`config.mk`:
```
export PLATFORM = asap7
export DESIGN_NAME = seq_run_ctrl
export DESIGN_NICKNAME = d
export VERILOG_FILES = /design/src/rtl/seq_run_ctrl.sv
export SDC_FILE = /design/constraint.sdc
export NUM_CORES = 1
export LEC_CHECK = 0
export BUFFER_PORTS_ARGS = -buffer_cell BUFx2_ASAP7_75t_R
export CAP_MARGIN = 30
export CORE_AREA = 1 1 8.9 9.1
export CORNER = WC
export CTS_CLUSTER_DIAMETER = 5
export CTS_CLUSTER_SIZE = 28
export DETAILED_ROUTE_END_ITERATION = 16
export DIE_AREA = 0 0 9.9 10.1
export PLACE_DENSITY = 0.75
export SLEW_MARGIN = 20
export SYNTH_ARGS = -nofsm -noshare
export SYNTH_HDL_FRONTEND = slang
export SYNTH_SLANG_ARGS = --single-unit
```
`constraint.sdc`:
```
# times in ps, capacitances in fF
create_clock -name clk -period 891 [get_ports clk]
set_input_delay 44.55 -clock clk [delete_from_list [all_inputs] [get_ports clk]]
set_output_delay 44.55 -clock clk [all_outputs]
set_load 2 [all_outputs]
```
`src/rtl/seq_run_ctrl.sv`:
```
// seq_run_ctrl: shares one serial recognizer core between two requesters, streaming
// each granted word into the core LSB first and returning the captured t1/t2 words.
module seq_run_ctrl #(
  parameter int W  = 8,
  parameter int LW = 4
) (
  input  logic          clk,
  input  logic          res,
  input  logic          req0,
  input  logic          req1,
  input  logic [W-1:0]  data0,
  input  logic [W-1:0]  data1,
  input  logic [LW-1:0] len0,
  input  logic [LW-1:0] len1,
  output logic          gnt0,
  output logic          gnt1,
  output logic          done0,
  output logic          done1,
  output logic [W-1:0]  t1_word,
  output logic [W-1:0]  t2_word,
  output logic          busy,
  output logic          core_res,
  output logic          core_x,
  input  logic          core_t1,
  input  logic          core_t2
);

  // state | meaning
  // IDLE  | no job; requests are arbitrated here
  // CLR   | grant pulse, core clear, result words cleared
  // RUN   | one input bit fed and one response bit captured per cycle
  // DONE  | done pulse, last-served pointer moves to the owner
  localparam logic [1:0] IDLE = 2'd0;
  localparam logic [1:0] CLR  = 2'd1;
  localparam logic [1:0] RUN  = 2'd2;
  localparam logic [1:0] DONE = 2'd3;

  logic [1:0]    state;
  logic          owner;
  logic          last;
  logic [W-1:0]  data_sr;
  logic [W-1:0]  bit_mask;
  logic [LW-1:0] rem;

  logic          pick1;
  logic [W-1:0]  pick_data;
  logic [LW-1:0] pick_len;

  // On a tie the requester that was not served last wins.
  always_comb begin
    pick1     = (req0 && req1) ? ~last : req1;
    pick_data = pick1 ? data1 : data0;
    pick_len  = pick1 ? len1 : len0;
    if (pick_len > LW'(W))
      pick_len = LW'(W);
  end

  always_ff @(posedge clk or posedge res) begin
    if (res) begin
      state    <= IDLE;
      owner    <= 1'b0;
      last     <= 1'b1;
      data_sr  <= '0;
      bit_mask <= '0;
      rem      <= '0;
      t1_word  <= '0;
      t2_word  <= '0;
      core_res <= 1'b0;
    end else begin
      case (state)
        IDLE: begin
          if (req0 || req1) begin
            owner    <= pick1;
            data_sr  <= pick_data;
            rem      <= pick_len;
            core_res <= 1'b1;
            state    <= CLR;
          end
        end
        CLR: begin
          t1_word  <= '0;
          t2_word  <= '0;
          bit_mask <= W'(1);
          core_res <= 1'b0;
          state    <= (rem == '0) ? DONE : RUN;
        end
        RUN: begin
          // rem counts the bits still to run; bit_mask marks the bit being captured.
          t1_word  <= t1_word | (bit_mask & {W{core_t1}});
          t2_word  <= t2_word | (bit_mask & {W{core_t2}});
          data_sr  <= data_sr >> 1;
          bit_mask <= bit_mask << 1;
          rem      <= rem - LW'(1);
          if (rem == LW'(1))
            state <= DONE;
        end
        DONE: begin
          last  <= owner;
          state <= IDLE;
        end
        default: state <= IDLE;
      endcase
    end
  end

  assign busy   = (state != IDLE);
  assign gnt0   = (state == CLR) && !owner;
  assign gnt1   = (state == CLR) && owner;
  assign done0  = (state == DONE) && !owner;
  assign done1  = (state == DONE) && owner;
  assign core_x = (state == RUN) && data_sr[0];

endmodule

```
==> results of run 1 <==
==> logic make-up after synthesis <==
kind of cell	Yosys count
other cells	1
flops	41
simple gates	38
compound gates	83
buf+inv	39
xor+xnor	2
==> power groups by stage <==
stage | clock, mW | sequential, mW | combinational (mW)
final | 0.0264 | 0.0946 | 0.112
after global placement | 0 | 0.0976 | 0.108
after CTS | 0.0265 | 0.0965 | 0.109
after global routing | 0.0278 | 0.0964 | 0.118
after floorplan | 0 | 0.0906 | 0.101
after detailed placement | 0 | 0.0978 | 0.109
==> layout by cell type (no fill, tap or decap), types with 8 or more instances in the layout <==
cell / synthesis / routed
AND2x2: 13 / 13
INVx1: 25 / 24
DFFASRHQNx1: 41 / 41
TIEHIx1: 1 / 41
BUFx2: 6 / 60
AO21x1: 23 / 23
OAI22x1: 18 / 18
AO22x2: 8 / 8
OAI21x1: 14 / 14
==> cell usage after synthesis, types with 3 or more instances <==
master / instances / area [sq um]
AND2x2: 13 / 1.137
AND2x4: 3 / 0.4374
AND3x1: 6 / 0.5249
AO21x1: 23 / 2.012
AO22x1: 5 / 0.6561
AO22x2: 8 / 1.166
BUFx2: 6 / 0.4374
BUFx6f: 4 / 0.5832
DFFASRHQNx1: 41 / 15.54
INVx1: 25 / 1.094
NAND2x1: 5 / 0.4374
NOR2x1: 5 / 0.4374
OA21x2: 6 / 0.6124
OAI21x1: 14 / 1.633
OAI22x1: 18 / 2.624
==> cell type report <==
type	instances	area, sq um	share of cell area (%)
inverters	27	1.239	3.154
repair buffers	57	4.243	10.80
multi-input cells	123	13.92	35.44
tie cells	41	1.793	4.564
clock buffers	7	0.7727	1.967
clock inverters	1	0.08748	0.2226
well taps	58	1.691	4.304
flip-flops and latches	41	15.54	39.55
==> flip-flops by register name, indices dropped and copies added, names as in the netlist <==
| register | cells |
|---|---|
| core_res | 1 |
| t2_word | 8 |
| owner | 1 |
| last | 1 |
| bit_mask | 8 |
| state | 2 |
| t1_word | 8 |
| data_sr | 8 |
| rem | 4 |
==> per-layer routing <==
metal | vias to the layer above | track usage (%)
M2 | 1207 | 14.69
M6 | 0 | 0
M1 | 844 | -
M7 | - | 0
M5 | 0 | 2.718
M3 | 114 | 14.39
M4 | 20 | 3.812
==> worst reg2reg max path: cells and delay by family (launching register included) <==
kind,cells,stage delay (ps)
buf+inv,1,99
simple gates,1,61
flops,1,172
compound gates,3,138
==> path summary, 6_finish.rpt <==
path	startpoint	end	cells after the start
worst max-delay path	state[1]	core_x	4
worst min-delay path	data0[7]	data_sr[7]	3
worst max register to register	state[1]	rem[1]	5
worst min register to register	t1_word[4]	t1_word[4]	1
max in group asynchronous	res	data_sr[6]	5
min in group asynchronous	res	bit_mask[5]	4
==> summary by stage, run 1 <==
Outcome
The run finished with clean final reports.

Synth
The post-synthesis instance area is ~32 sq um. The netlist uses 33 different library cells. The count of state elements after synthesis is roughly 40.

The synthesized netlist devotes approximately 11% of its cell area to simple gates. Sequential elements use ~48% of the synthesized area. The number of warning messages in the yosys log is 1. The gate count of the mapped netlist is 204. The share of synthesized flip-flops with an asynchronous set or reset is between 90% and 100%.

After Yosys synthesis, full adders, half adders and majority gates account for 0% of the synthesized area. In the synthesized netlist the dominant register cell turns out to be DFFASRHQNx1. The area share of xor/xnor cells in the synthesized design is 0.9991%. By area, the combinational part of the netlist is dominated by compound AO/OA/AOI/OAI gates. The mean instance size in the synthesized netlist is roughly 0.16 sq um. The compound-gate portion of the synthesized area is 31.02%.

Cells and area
The number of fill cells is about 340. The share of cells above drive strength 1 is 36.70%. Compared with the post-synthesis result, the final layout area differs by 22.39%. The final cell utilization of the core is 64.09%. The summed area of non-filler cells in the final layout is 39.29 sq um.

The post-layout net count is 326. The antenna cell count is 0. The final instance count without filler cells is 355.

Clock network
In this run, post-CTS repair resized a total of 0 instances. TritonCTS built the clock tree. The root buffer cell chosen for the clock tree is BUFx2. Counting the buffers created by CTS gives 5. The number of buffers on the longest clock path is 2. Buffers added to address setup during post-CTS repair amount to 0. The quantity of hold-fixing buffers added after cts is 2.

CTS saw 41 sinks. After clock tree synthesis, the clock-pin slew on the worst setup and hold paths is 58 ps. The number of levels in the clock H-tree is 2. The clock latency on the worst-skew pair is between 80 and 90 ps.

Placement
The standard cell area after detailed placement is 38.05 sq um. In this run the tool buffered the top-level ports with 52 buffer cells. After legalization and detailed placement, the total HPWL measured 442.8 um. The worst setup slack before clock tree synthesis is 406.4 ps. The count of placed standard cells including taps is between 300 and 400. At the end of routability-driven placement, the weighted congestion stood at roughly 0.57.

Worst setup path
STA classifies the critical path startpoint as a register. The slack of the worst reg-to-reg path is around 400 ps. For this run, the slowest stage of the critical path takes around 170 ps. Among all stages on the critical path, the largest delay is contributed by DFFASRHQNx1. The largest fanout on the critical path is 20. Grouping stages by cell kind, the critical path spends the most delay in flip-flops. Traced cell by cell, the critical path runs through INVx2, NAND2x2, NOR2x1, BUFx2.

The endpoint arrival time on the critical path is between 500 and 600 ps. The required time at the endpoint of the critical path is between 800 and 900 ps. The sum of buffers and inverters on the critical path is 2. The worst setup path is captured at an output pin. The kind of critical path is reg2out.

Floorplan
The initial cell density of the core is a little over half. The core region area is 61.31 sq um. The die covers around 100 sq um. The total number of placement rows is 29.

During I/O placement, the number of pins put on the boundary was 53. The die span in x is 9.900 um. Measured along the y axis, the die boundary spans slightly above 10 um.

Detailed routing
The first detailed-routing pass ran for 3 iterations. The top routing layer in use is M5. The routed via count is 2185. The routed wire length is roughly 550 um. The detailed router finished its first iteration with 50 violations. Once detail routing completed, the nets flagged for antenna violations numbered 0.

In the routed design, unresolved DRC markers number 0. The routed via count divided by cell count is 6.155. Wire segments on M3 add up to between 200 and 300 um in the final route. The total routed wire length on the M2 layer is 199 um.

The M4 wire length is 62 um. Dividing the detail-routed wire length by the instance count gives roughly 1.6 um.

Power
The static leakage is between 300 and 400 nW. The part of the power in combinational logic is 48.0%. For this design the total switching power over the nets is 94.64 uW.

Of the total power, the share spent switching nets is ~41%. Overall power consumption after layout is estimated at between 200 and 250 uW. For this design the ratio of total power to cell area is 5926 nW/um^2. VDD sags by at most approximately 1.6 mV. The internal power of the cells totals between 100 and 150 uW. The proportion of power drawn by the clock network is a little under an eighth. Registers are responsible for just over 40% of the overall power.

Timing
The final hold violation count is 0. Setup repair after global routing left no endpoint under its margin. For this run, the top clock speed supported by timing is 1724 MHz. The minimum hold slack is 10.78 ps. Headroom to the max-slew limit came out at 41.18%. Dividing the final minimum period by the clock period gives between 60% and 70%. The final number of max-transition violations is 0. Once routing completed, OpenROAD measured the worst setup slack at approximately 310 ps. The measured slew at the worst slew-check pin is 188.2 ps. Clock skew on the completed layout was measured at 10.20 ps. The post-layout minimum cycle time is ~580 ps. The setup-violating endpoint count in the final report is 0. Adding up every negative setup slack in the final design gives 0 ps.

Global routing
After global routing the overflow that remains totals 0. The first global-routing pass estimated around 930 um of wire. The via count of the first global-routing pass is between 2000 and 2500. Entering global routing, the biggest net connects 30 pins.

The global router's overall resource usage is between 7 and 8%.

Run
Max-cap violations in this run came to 0.

Worst hold path
The path class of the tightest hold or removal check is in2reg.
Power figures use the tool's default switching activity.
==> run 2, diff against run 1 <==
==> constraint.sdc (replaced) <==
# times in ps, capacitances in fF
create_clock -name clk -period 590 [get_ports clk]
set_input_delay 29.5 -clock clk [delete_from_list [all_inputs] [get_ports clk]]
set_output_delay 29.5 -clock clk [all_outputs]
set_load 2 [all_outputs]
==> run 2 against run 1 <==
  * Design area up 0.70%
  * Via count grew 1.6%
  * Sequential share of layout area decreased by 0.28 points
  * Clock power increased by 24%
  * First-iteration DRC count down 68%
  * Clock-buffer cell count shrank 1
  * Core utilization up 0.45 points
  * Final cell count increased by 2.0%
  * Non-clock buffer count rose by 8
  * Critical endpoint unchanged
==> summary by stage, run 2 (synthesis gave the netlist of run 1 again) <==
Floorplan
The floorplan die area is about 100 sq um. The core region is 61.31 sq um. The vertical extent of the die is between 10 and 15 um. The initial cell density of the core is between 50% and 60%. For this design the top-level I/O count stands at between 50 and 60. The floorplan has 29 rows.

The die is 9.900 um wide.

Clock network
The number of gates resized after cts is 0. The number of clock sinks is 41. After clock tree synthesis, the setup repair step added 0 buffers.

The total CTS buffers is 5. The clock tree from TritonCTS is built. The H-tree was split into 2 levels. The later pin in the worst-skew pair is clocked with a latency of approximately 81 ps.

The number of buffers on the longest clock path is 2. The tree is rooted in a BUFx2. The clock slew at the register clock pins of the worst setup and hold paths is 55 ps.

Cells and area
The repair_antennas step left the layout with diodes totalling 0. The synthesis-to-finish area growth is 23.25%. The register area is about 16 sq um. The number of fill cells is about 350.

The finished layout holds 362 standard cells, fillers aside. Leaving out fill and tap cells, the most frequent cells in the layout are BUFx2, DFFASRHQNx1, TIEHIx1, INVx1, AO21x1. The most common cell after layout, fill and taps aside is BUFx2. The share of cells above drive strength 1 is approximately two fifths.

The post-layout net count is ~330. The multi-input combinational cells in the finished layout cover a total of approximately 14 sq um.

Worst setup path
At the worst endpoint, the arrival time is 424 ps. The capturing element type of the critical path is an output pin. The worst setup path is of the reg2out kind.

The standard cell with the maximum stage delay on the critical path is DFFASRHQNx1. The startpoint class of the critical path is a register. The required time at the endpoint of the critical path is 561 ps.

The critical path goes through NAND2x2, NOR2x1, BUFx2. Along the worst path, the maximum fanout reaches 15. On the worst path, the slowest cell contributes a delay of 155 ps.

Detailed routing
After detailed routing, the M3 layer carries 269 um of wire. For this block, the routed nets add up to between 500 and 600 um of wire. The count of TritonRoute iterations in the first routing pass is 2.

The average wire length per cell after detail routing is between 1.5 and 2 um. The routed via count is roughly 2200. The post-detailed-route DRC marker count is 0. The number of nets still failing antenna checks after routing is 0.

In the routed layout, each cell is associated on average with a via count of 6.135. In this run, the number of DRC markers left after iteration 0 of detailed routing was 16. The total routed wire length on the M2 layer is a little under 200 um. The M4 wire length is ~64 um.

Timing
The routed design could run at a clock period as short as about 450 ps. Setup violations remaining at the end of the flow were counted as 0. The final cycle utilization of the critical path is just under 80%. The worst pin sits at a relative slew slack of 36.38%. Across all setup checks in the final design, the least slack found is 136.2 ps. The highest clock rate is 2204 MHz.

The measured slew at the worst slew-check pin is approximately 200 ps. Setup repair after global routing left no endpoint under its margin. The setup skew after layout is between 10 and 15 ps. The final hold violation count was 0. The final number of max-transition violations came to 0.

The total negative slack is 0 ps.

Placement
The HPWL after detailed placement is about 430 um. The global placement routability congestion is between 0.5 and 0.6. Port buffering added 52 buffers. Counting tap cells, the placed design contains a total of between 300 and 400 instances. The worst setup slack before clock tree synthesis is between 150 and 200 ps.

Global routing
For this run, the total global-route usage over all layers was measured as between 7 and 8%. The first global-routing pass estimated slightly above 900 um of wire. The via count of the first global-routing pass is between 2000 and 2500.

Entering global routing, the biggest net connects 32 pins. The leftover overflow at the end of global routing is 0.

Power
For this design the ratio of total power to cell area is 8671 nW/um^2. VDD sags by at most 2.200 mV. For this design the static power due to leakage is between 300 and 400 nW.

Outcome
The flow ran to the end, and the final reports show no timing, DRC or antenna violations.

Worst hold path
The worst hold path belongs to the class in2reg.

Run
Max-cap violations in this run came to 0.
run 2: area by class of cell:
type	instances	area share, %
tie cells	41	4.532
inverters	27	3.132
well taps	58	4.274
multi-input cells	123	35.19
flip-flops and latches	41	39.28
repair buffers	65	11.97
clock buffers	6	1.437
clock inverters	1	0.1842
run 2: timing repair:
item / 4_1_cts / 5_1_grt
endpoints found under the hold margin: 37 / 1
endpoints found under the setup margin: 0 / 0
hold buffers: 9 / 1
run 2: worst max-delay path: cells and delay by family, from the launching register on:
family / cells / cell delay [ps]
AND/OR/NAND/NOR: 2 / 143
flip-flops: 1 / 155
buffers and inverters: 1 / 41
run 2: where the power goes:
| part | internal [mW] | switching, mW | total [mW] | leakage (nW) |
|---|---|---|---|---|
| registers | 0.106 | 0.0342 | 0.140 | 91.6 |
| logic | 0.0825 | 0.0872 | 0.170 | 250 |
| clock network | 0.0130 | 0.0198 | 0.0327 | 10.0 |
run 2: final timing paths:
kind | slack [ps] | cells past startpoint | endpoint | start
worst min register to register | 84 | 1 | t1_word[5] | t1_word[5]
worst max-delay path | 136 | 3 | core_x | state[0]
worst min-delay path | 4 | 3 | owner | req1
min in group asynchronous | 14 | 3 | bit_mask[1] | res
worst max register to register | 177 | 4 | bit_mask[5] | state[0]
max in group asynchronous | 434 | 4 | core_res | res
run 2: routing by layer:
metal	up-vias	global-route usage [%]	part of all wire, %
M5	0	2.718	3.8
M6	0	0	0
M1	859	-	-
M3	122	14.23	49
M7	-	0	0
M2	1217	15.05	35
M4	23	3.447	12
run 2: metrics by stage:
step,area [sq um],utilization [%],hold WS [ps],power (mW)
floorplan,33.85,-,62.80,0.2898
CTS,39.50,64.42,1.610,0.3440
global placement,38.20,62.31,85.86,0.3104
global route,39.57,64.54,0.02366,0.3573
detailed placement,38.20,62.31,84.77,0.3116
finish,39.57,64.54,3.673,0.3431
==> run 3, diff against run 2 <==
==> constraint.sdc (replaced) <==
# times in ps, capacitances in fF
create_clock -name clk -period 470 [get_ports clk]
set_input_delay 23.5 -clock clk [delete_from_list [all_inputs] [get_ports clk]]
set_output_delay 23.5 -clock clk [all_outputs]
set_load 2 [all_outputs]
==> run 3 against run 2 <==
  * Hold slack improved by 2.4 ps
  * Setup slack got worse by 92 ps
  * Clock power grew 21%
  * Final cell count grew 1.4%
  * Sequential share of layout area shrank 0.29 points
  * Highest routed layer unchanged
==> summary by stage, run 3 (synthesis gave the netlist of run 1 again) <==
Worst setup path
The standard cell with the maximum stage delay on the critical path is DFFASRHQNx1. The last element of the critical path is core_x. For the worst flop-to-flop path, the logic depth is 4. The kind of critical path is reg2out. The worst setup path is launched from a register. The startpoint of the worst setup timing path is state[0].

The endpoint arrival time on the critical path is a little over 400 ps. Across all register-to-register paths, the minimum setup slack is a little over 70 ps. The critical path goes through BUFx3, NAND2x2, NOR2x1, BUFx2.

The largest stage delay on the critical path is 106 ps. The capturing element type of the critical path is an output pin. The required time at the endpoint of the critical path is about 450 ps. The source of the worst register-to-register timing path is last. The largest fanout on the critical path is 15. The endpoint identified for the worst register-to-register timing path is rem[1].

Timing
Between clock sinks in the finished design, the worst skew comes to about 10 ps. Setup violations remaining at the end of the flow were counted as 0. The final number of max-transition violations is 0.

The total negative slack is 0 ps. Setup repair after global routing left no endpoint under its margin. Setup slack on the critical path of the routed design comes to about 44 ps. The final cycle utilization of the critical path is 90.69%. The worst relative slew slack is between 30 and 40%. Subtracting the final worst setup slack from the clock period gives roughly 430 ps. The highest clock rate is about 2300 MHz. The final hold violation count is 0. The measured slew at the worst slew-check pin is roughly 210 ps.

Detailed routing
Using the TritonRoute via totals, the vias-per-cell ratio works out to ~6.0. After detailed routing, the number of remaining DRC violations is 0. The average wire length per cell after detail routing is approximately 1.5 um.

The count of TritonRoute iterations in the first routing pass is 3. The total routed wire length on the M2 layer is approximately 200 um. The routed length on M3 is about 280 um. The detailed router finished its first iteration with between 40 and 50 violations. Once detail routing completed, the nets flagged for antenna violations numbered 0. The M4 wire length is between 50 and 60 um.

The detailed router placed roughly 2200 vias in this run. The routed wire length is 567 um.

Cells and area
The register area is approximately 16 sq um. Once layout is done, the placed cells without fillers occupy around 40 sq um. Cells with a size suffix above 1 make up 39.16% of the layout. The multi-input combinational cells in the finished layout cover a total of between 10 and 15 sq um. After the flow finishes, the layout carries non-filler instances totaling about 370. Fill cells in the final layout number 345. The final layout contains around 340 nets. Measured on the finished design, the core utilization comes to between 60% and 70%. Compared with the post-synthesis result, the final layout area differs by 24.16%. The library cell used most frequently in the layout, excluding fill and tap cells, is BUFx2. The top cell types in the final layout, fill and taps aside, are BUFx2, DFFASRHQNx1, TIEHIx1, INVx1, AO21x1. The antenna cell count is 0.

Power
Internal power comes to 250.0 uW. The net switching component of the power is approximately 180 uW. Combinational cells account for 50.6% of the total power.

The peak ir drop on the vdd network is 2.302 mV. Of the total power, the share spent switching nets is between 40% and 50%. The power density of the placed cells is 10830 nW/um^2. Per report_power, the sequential group accounts for between 40 and 50% of the total. The analysis attributes to cell leakage a power of roughly 350 nW. The proportion of power drawn by the clock network is under 10%.

Floorplan
After floorplanning, the core was divided into 29 placement rows. The floorplan die area is 99.99 sq um. The die span in x is 9.900 um.

The top-level port count is 53. The vertical extent of the die is about 10 um. The initial utilization of the core area, before any placement, comes to approximately 52%.

After floorplanning, the core was sized to cover 61.31 sq um.

Clock network
Clock tree synthesis selected as its root buffer the cell BUFx2. The number of buffers on the longest clock path is 2. The total CTS buffers is 5. The clock slew at the register clock pins of the worst setup and hold paths is around 63 ps. The number of levels in the clock H-tree is 2. The number of clock sinks is between 40 and 50. TritonCTS built the clock tree.

The clock reaches the later pin of the worst-skew pair after between 80 and 90 ps. The number of gates resized after cts is 0.

Run
Max-cap violations in this run came to 0.

Outcome
The flow ran to the end, and the final reports show no timing, DRC or antenna violations.

Global routing
The via count of the first global-routing pass is about 2200. The leftover overflow at the end of global routing is 0. The first-pass GRT wire length is ~1000 um. The global router's overall resource usage is 7.520%.

Entering global routing, the biggest net connects 32 pins.

Placement
The placed wire-length estimate after detailed placement is about 450 um. The worst setup slack before clock tree synthesis is 74.24 ps. After detailed placement, the total cell area comes to about 38 sq um. The global placement routability congestion is between 0.5 and 0.6.

During placement, the flow inserted port buffers numbering 52. Once placement completed, the tool counted placed cells totaling roughly 350.

Worst hold path
The worst min-delay path category is in2async.
[run 3: through the flow]
step,total power [mW],hold slack (ps)
CTS,0.4340,3.475
global placement,0.3909,84.71
detailed placement,0.3934,85.62
floorplan,0.3638,56.80
global route,0.4515,3.376
finish,0.4316,6.083
[run 3: how the worst min path moves through the flow]
stage | startpoint | endpoint | depth (start not counted)
after floorplan | core_t1 | t1_word[3] | 2
after global placement | res | data_sr[0] | 2
after detailed placement | res | data_sr[0] | 2
after CTS | len0[3] | rem[2] | 4
after global routing | data1[7] | data_sr[7] | 4
final | res | data_sr[7] | 3
[run 3: timing repair]
action	CTS	global route
hold buffers	12	0
endpoints found under the hold margin	43	0
endpoints found under the setup margin	1	0
setup buffers	1	0
[run 3: power groups by stage]
stage | Clock (mW) | Sequential, mW | Combinational, mW
floorplan | 0 | 0.172 | 0.192
global placement | 0 | 0.177 | 0.214
detailed placement | 0 | 0.178 | 0.215
CTS | 0.0403 | 0.173 | 0.220
global route | 0.0430 | 0.177 | 0.231
finish | 0.0397 | 0.173 | 0.218
[run 3: worst max-delay path, delay by kind of cell (launching register included)]
family                 cells  cell delay, ps
DFF                        1             106
buffers and inverters      2              93
and+or+nand+nor            2             115
[run 3: final cells by class]
| class | count | area share [%] |
|---|---|---|
| clock inverters | 3 | 0.6584 |
| inverters | 27 | 3.109 |
| multi-input cells | 123 | 34.93 |
| clock buffers | 5 | 0.9144 |
| repair buffers | 69 | 12.66 |
| tie cells | 41 | 4.499 |
| well taps | 58 | 4.243 |
| flip-flops and latches | 41 | 38.99 |
[run 3: metal layers]
layer,up-vias,share of wire [%],track usage (%)
M7,-,0,0
M2,1225,36,15.29
M6,0,0,0
M5,0,3.5,2.588
M3,103,50,15.54
M1,868,-,-
M4,22,9.9,3.447
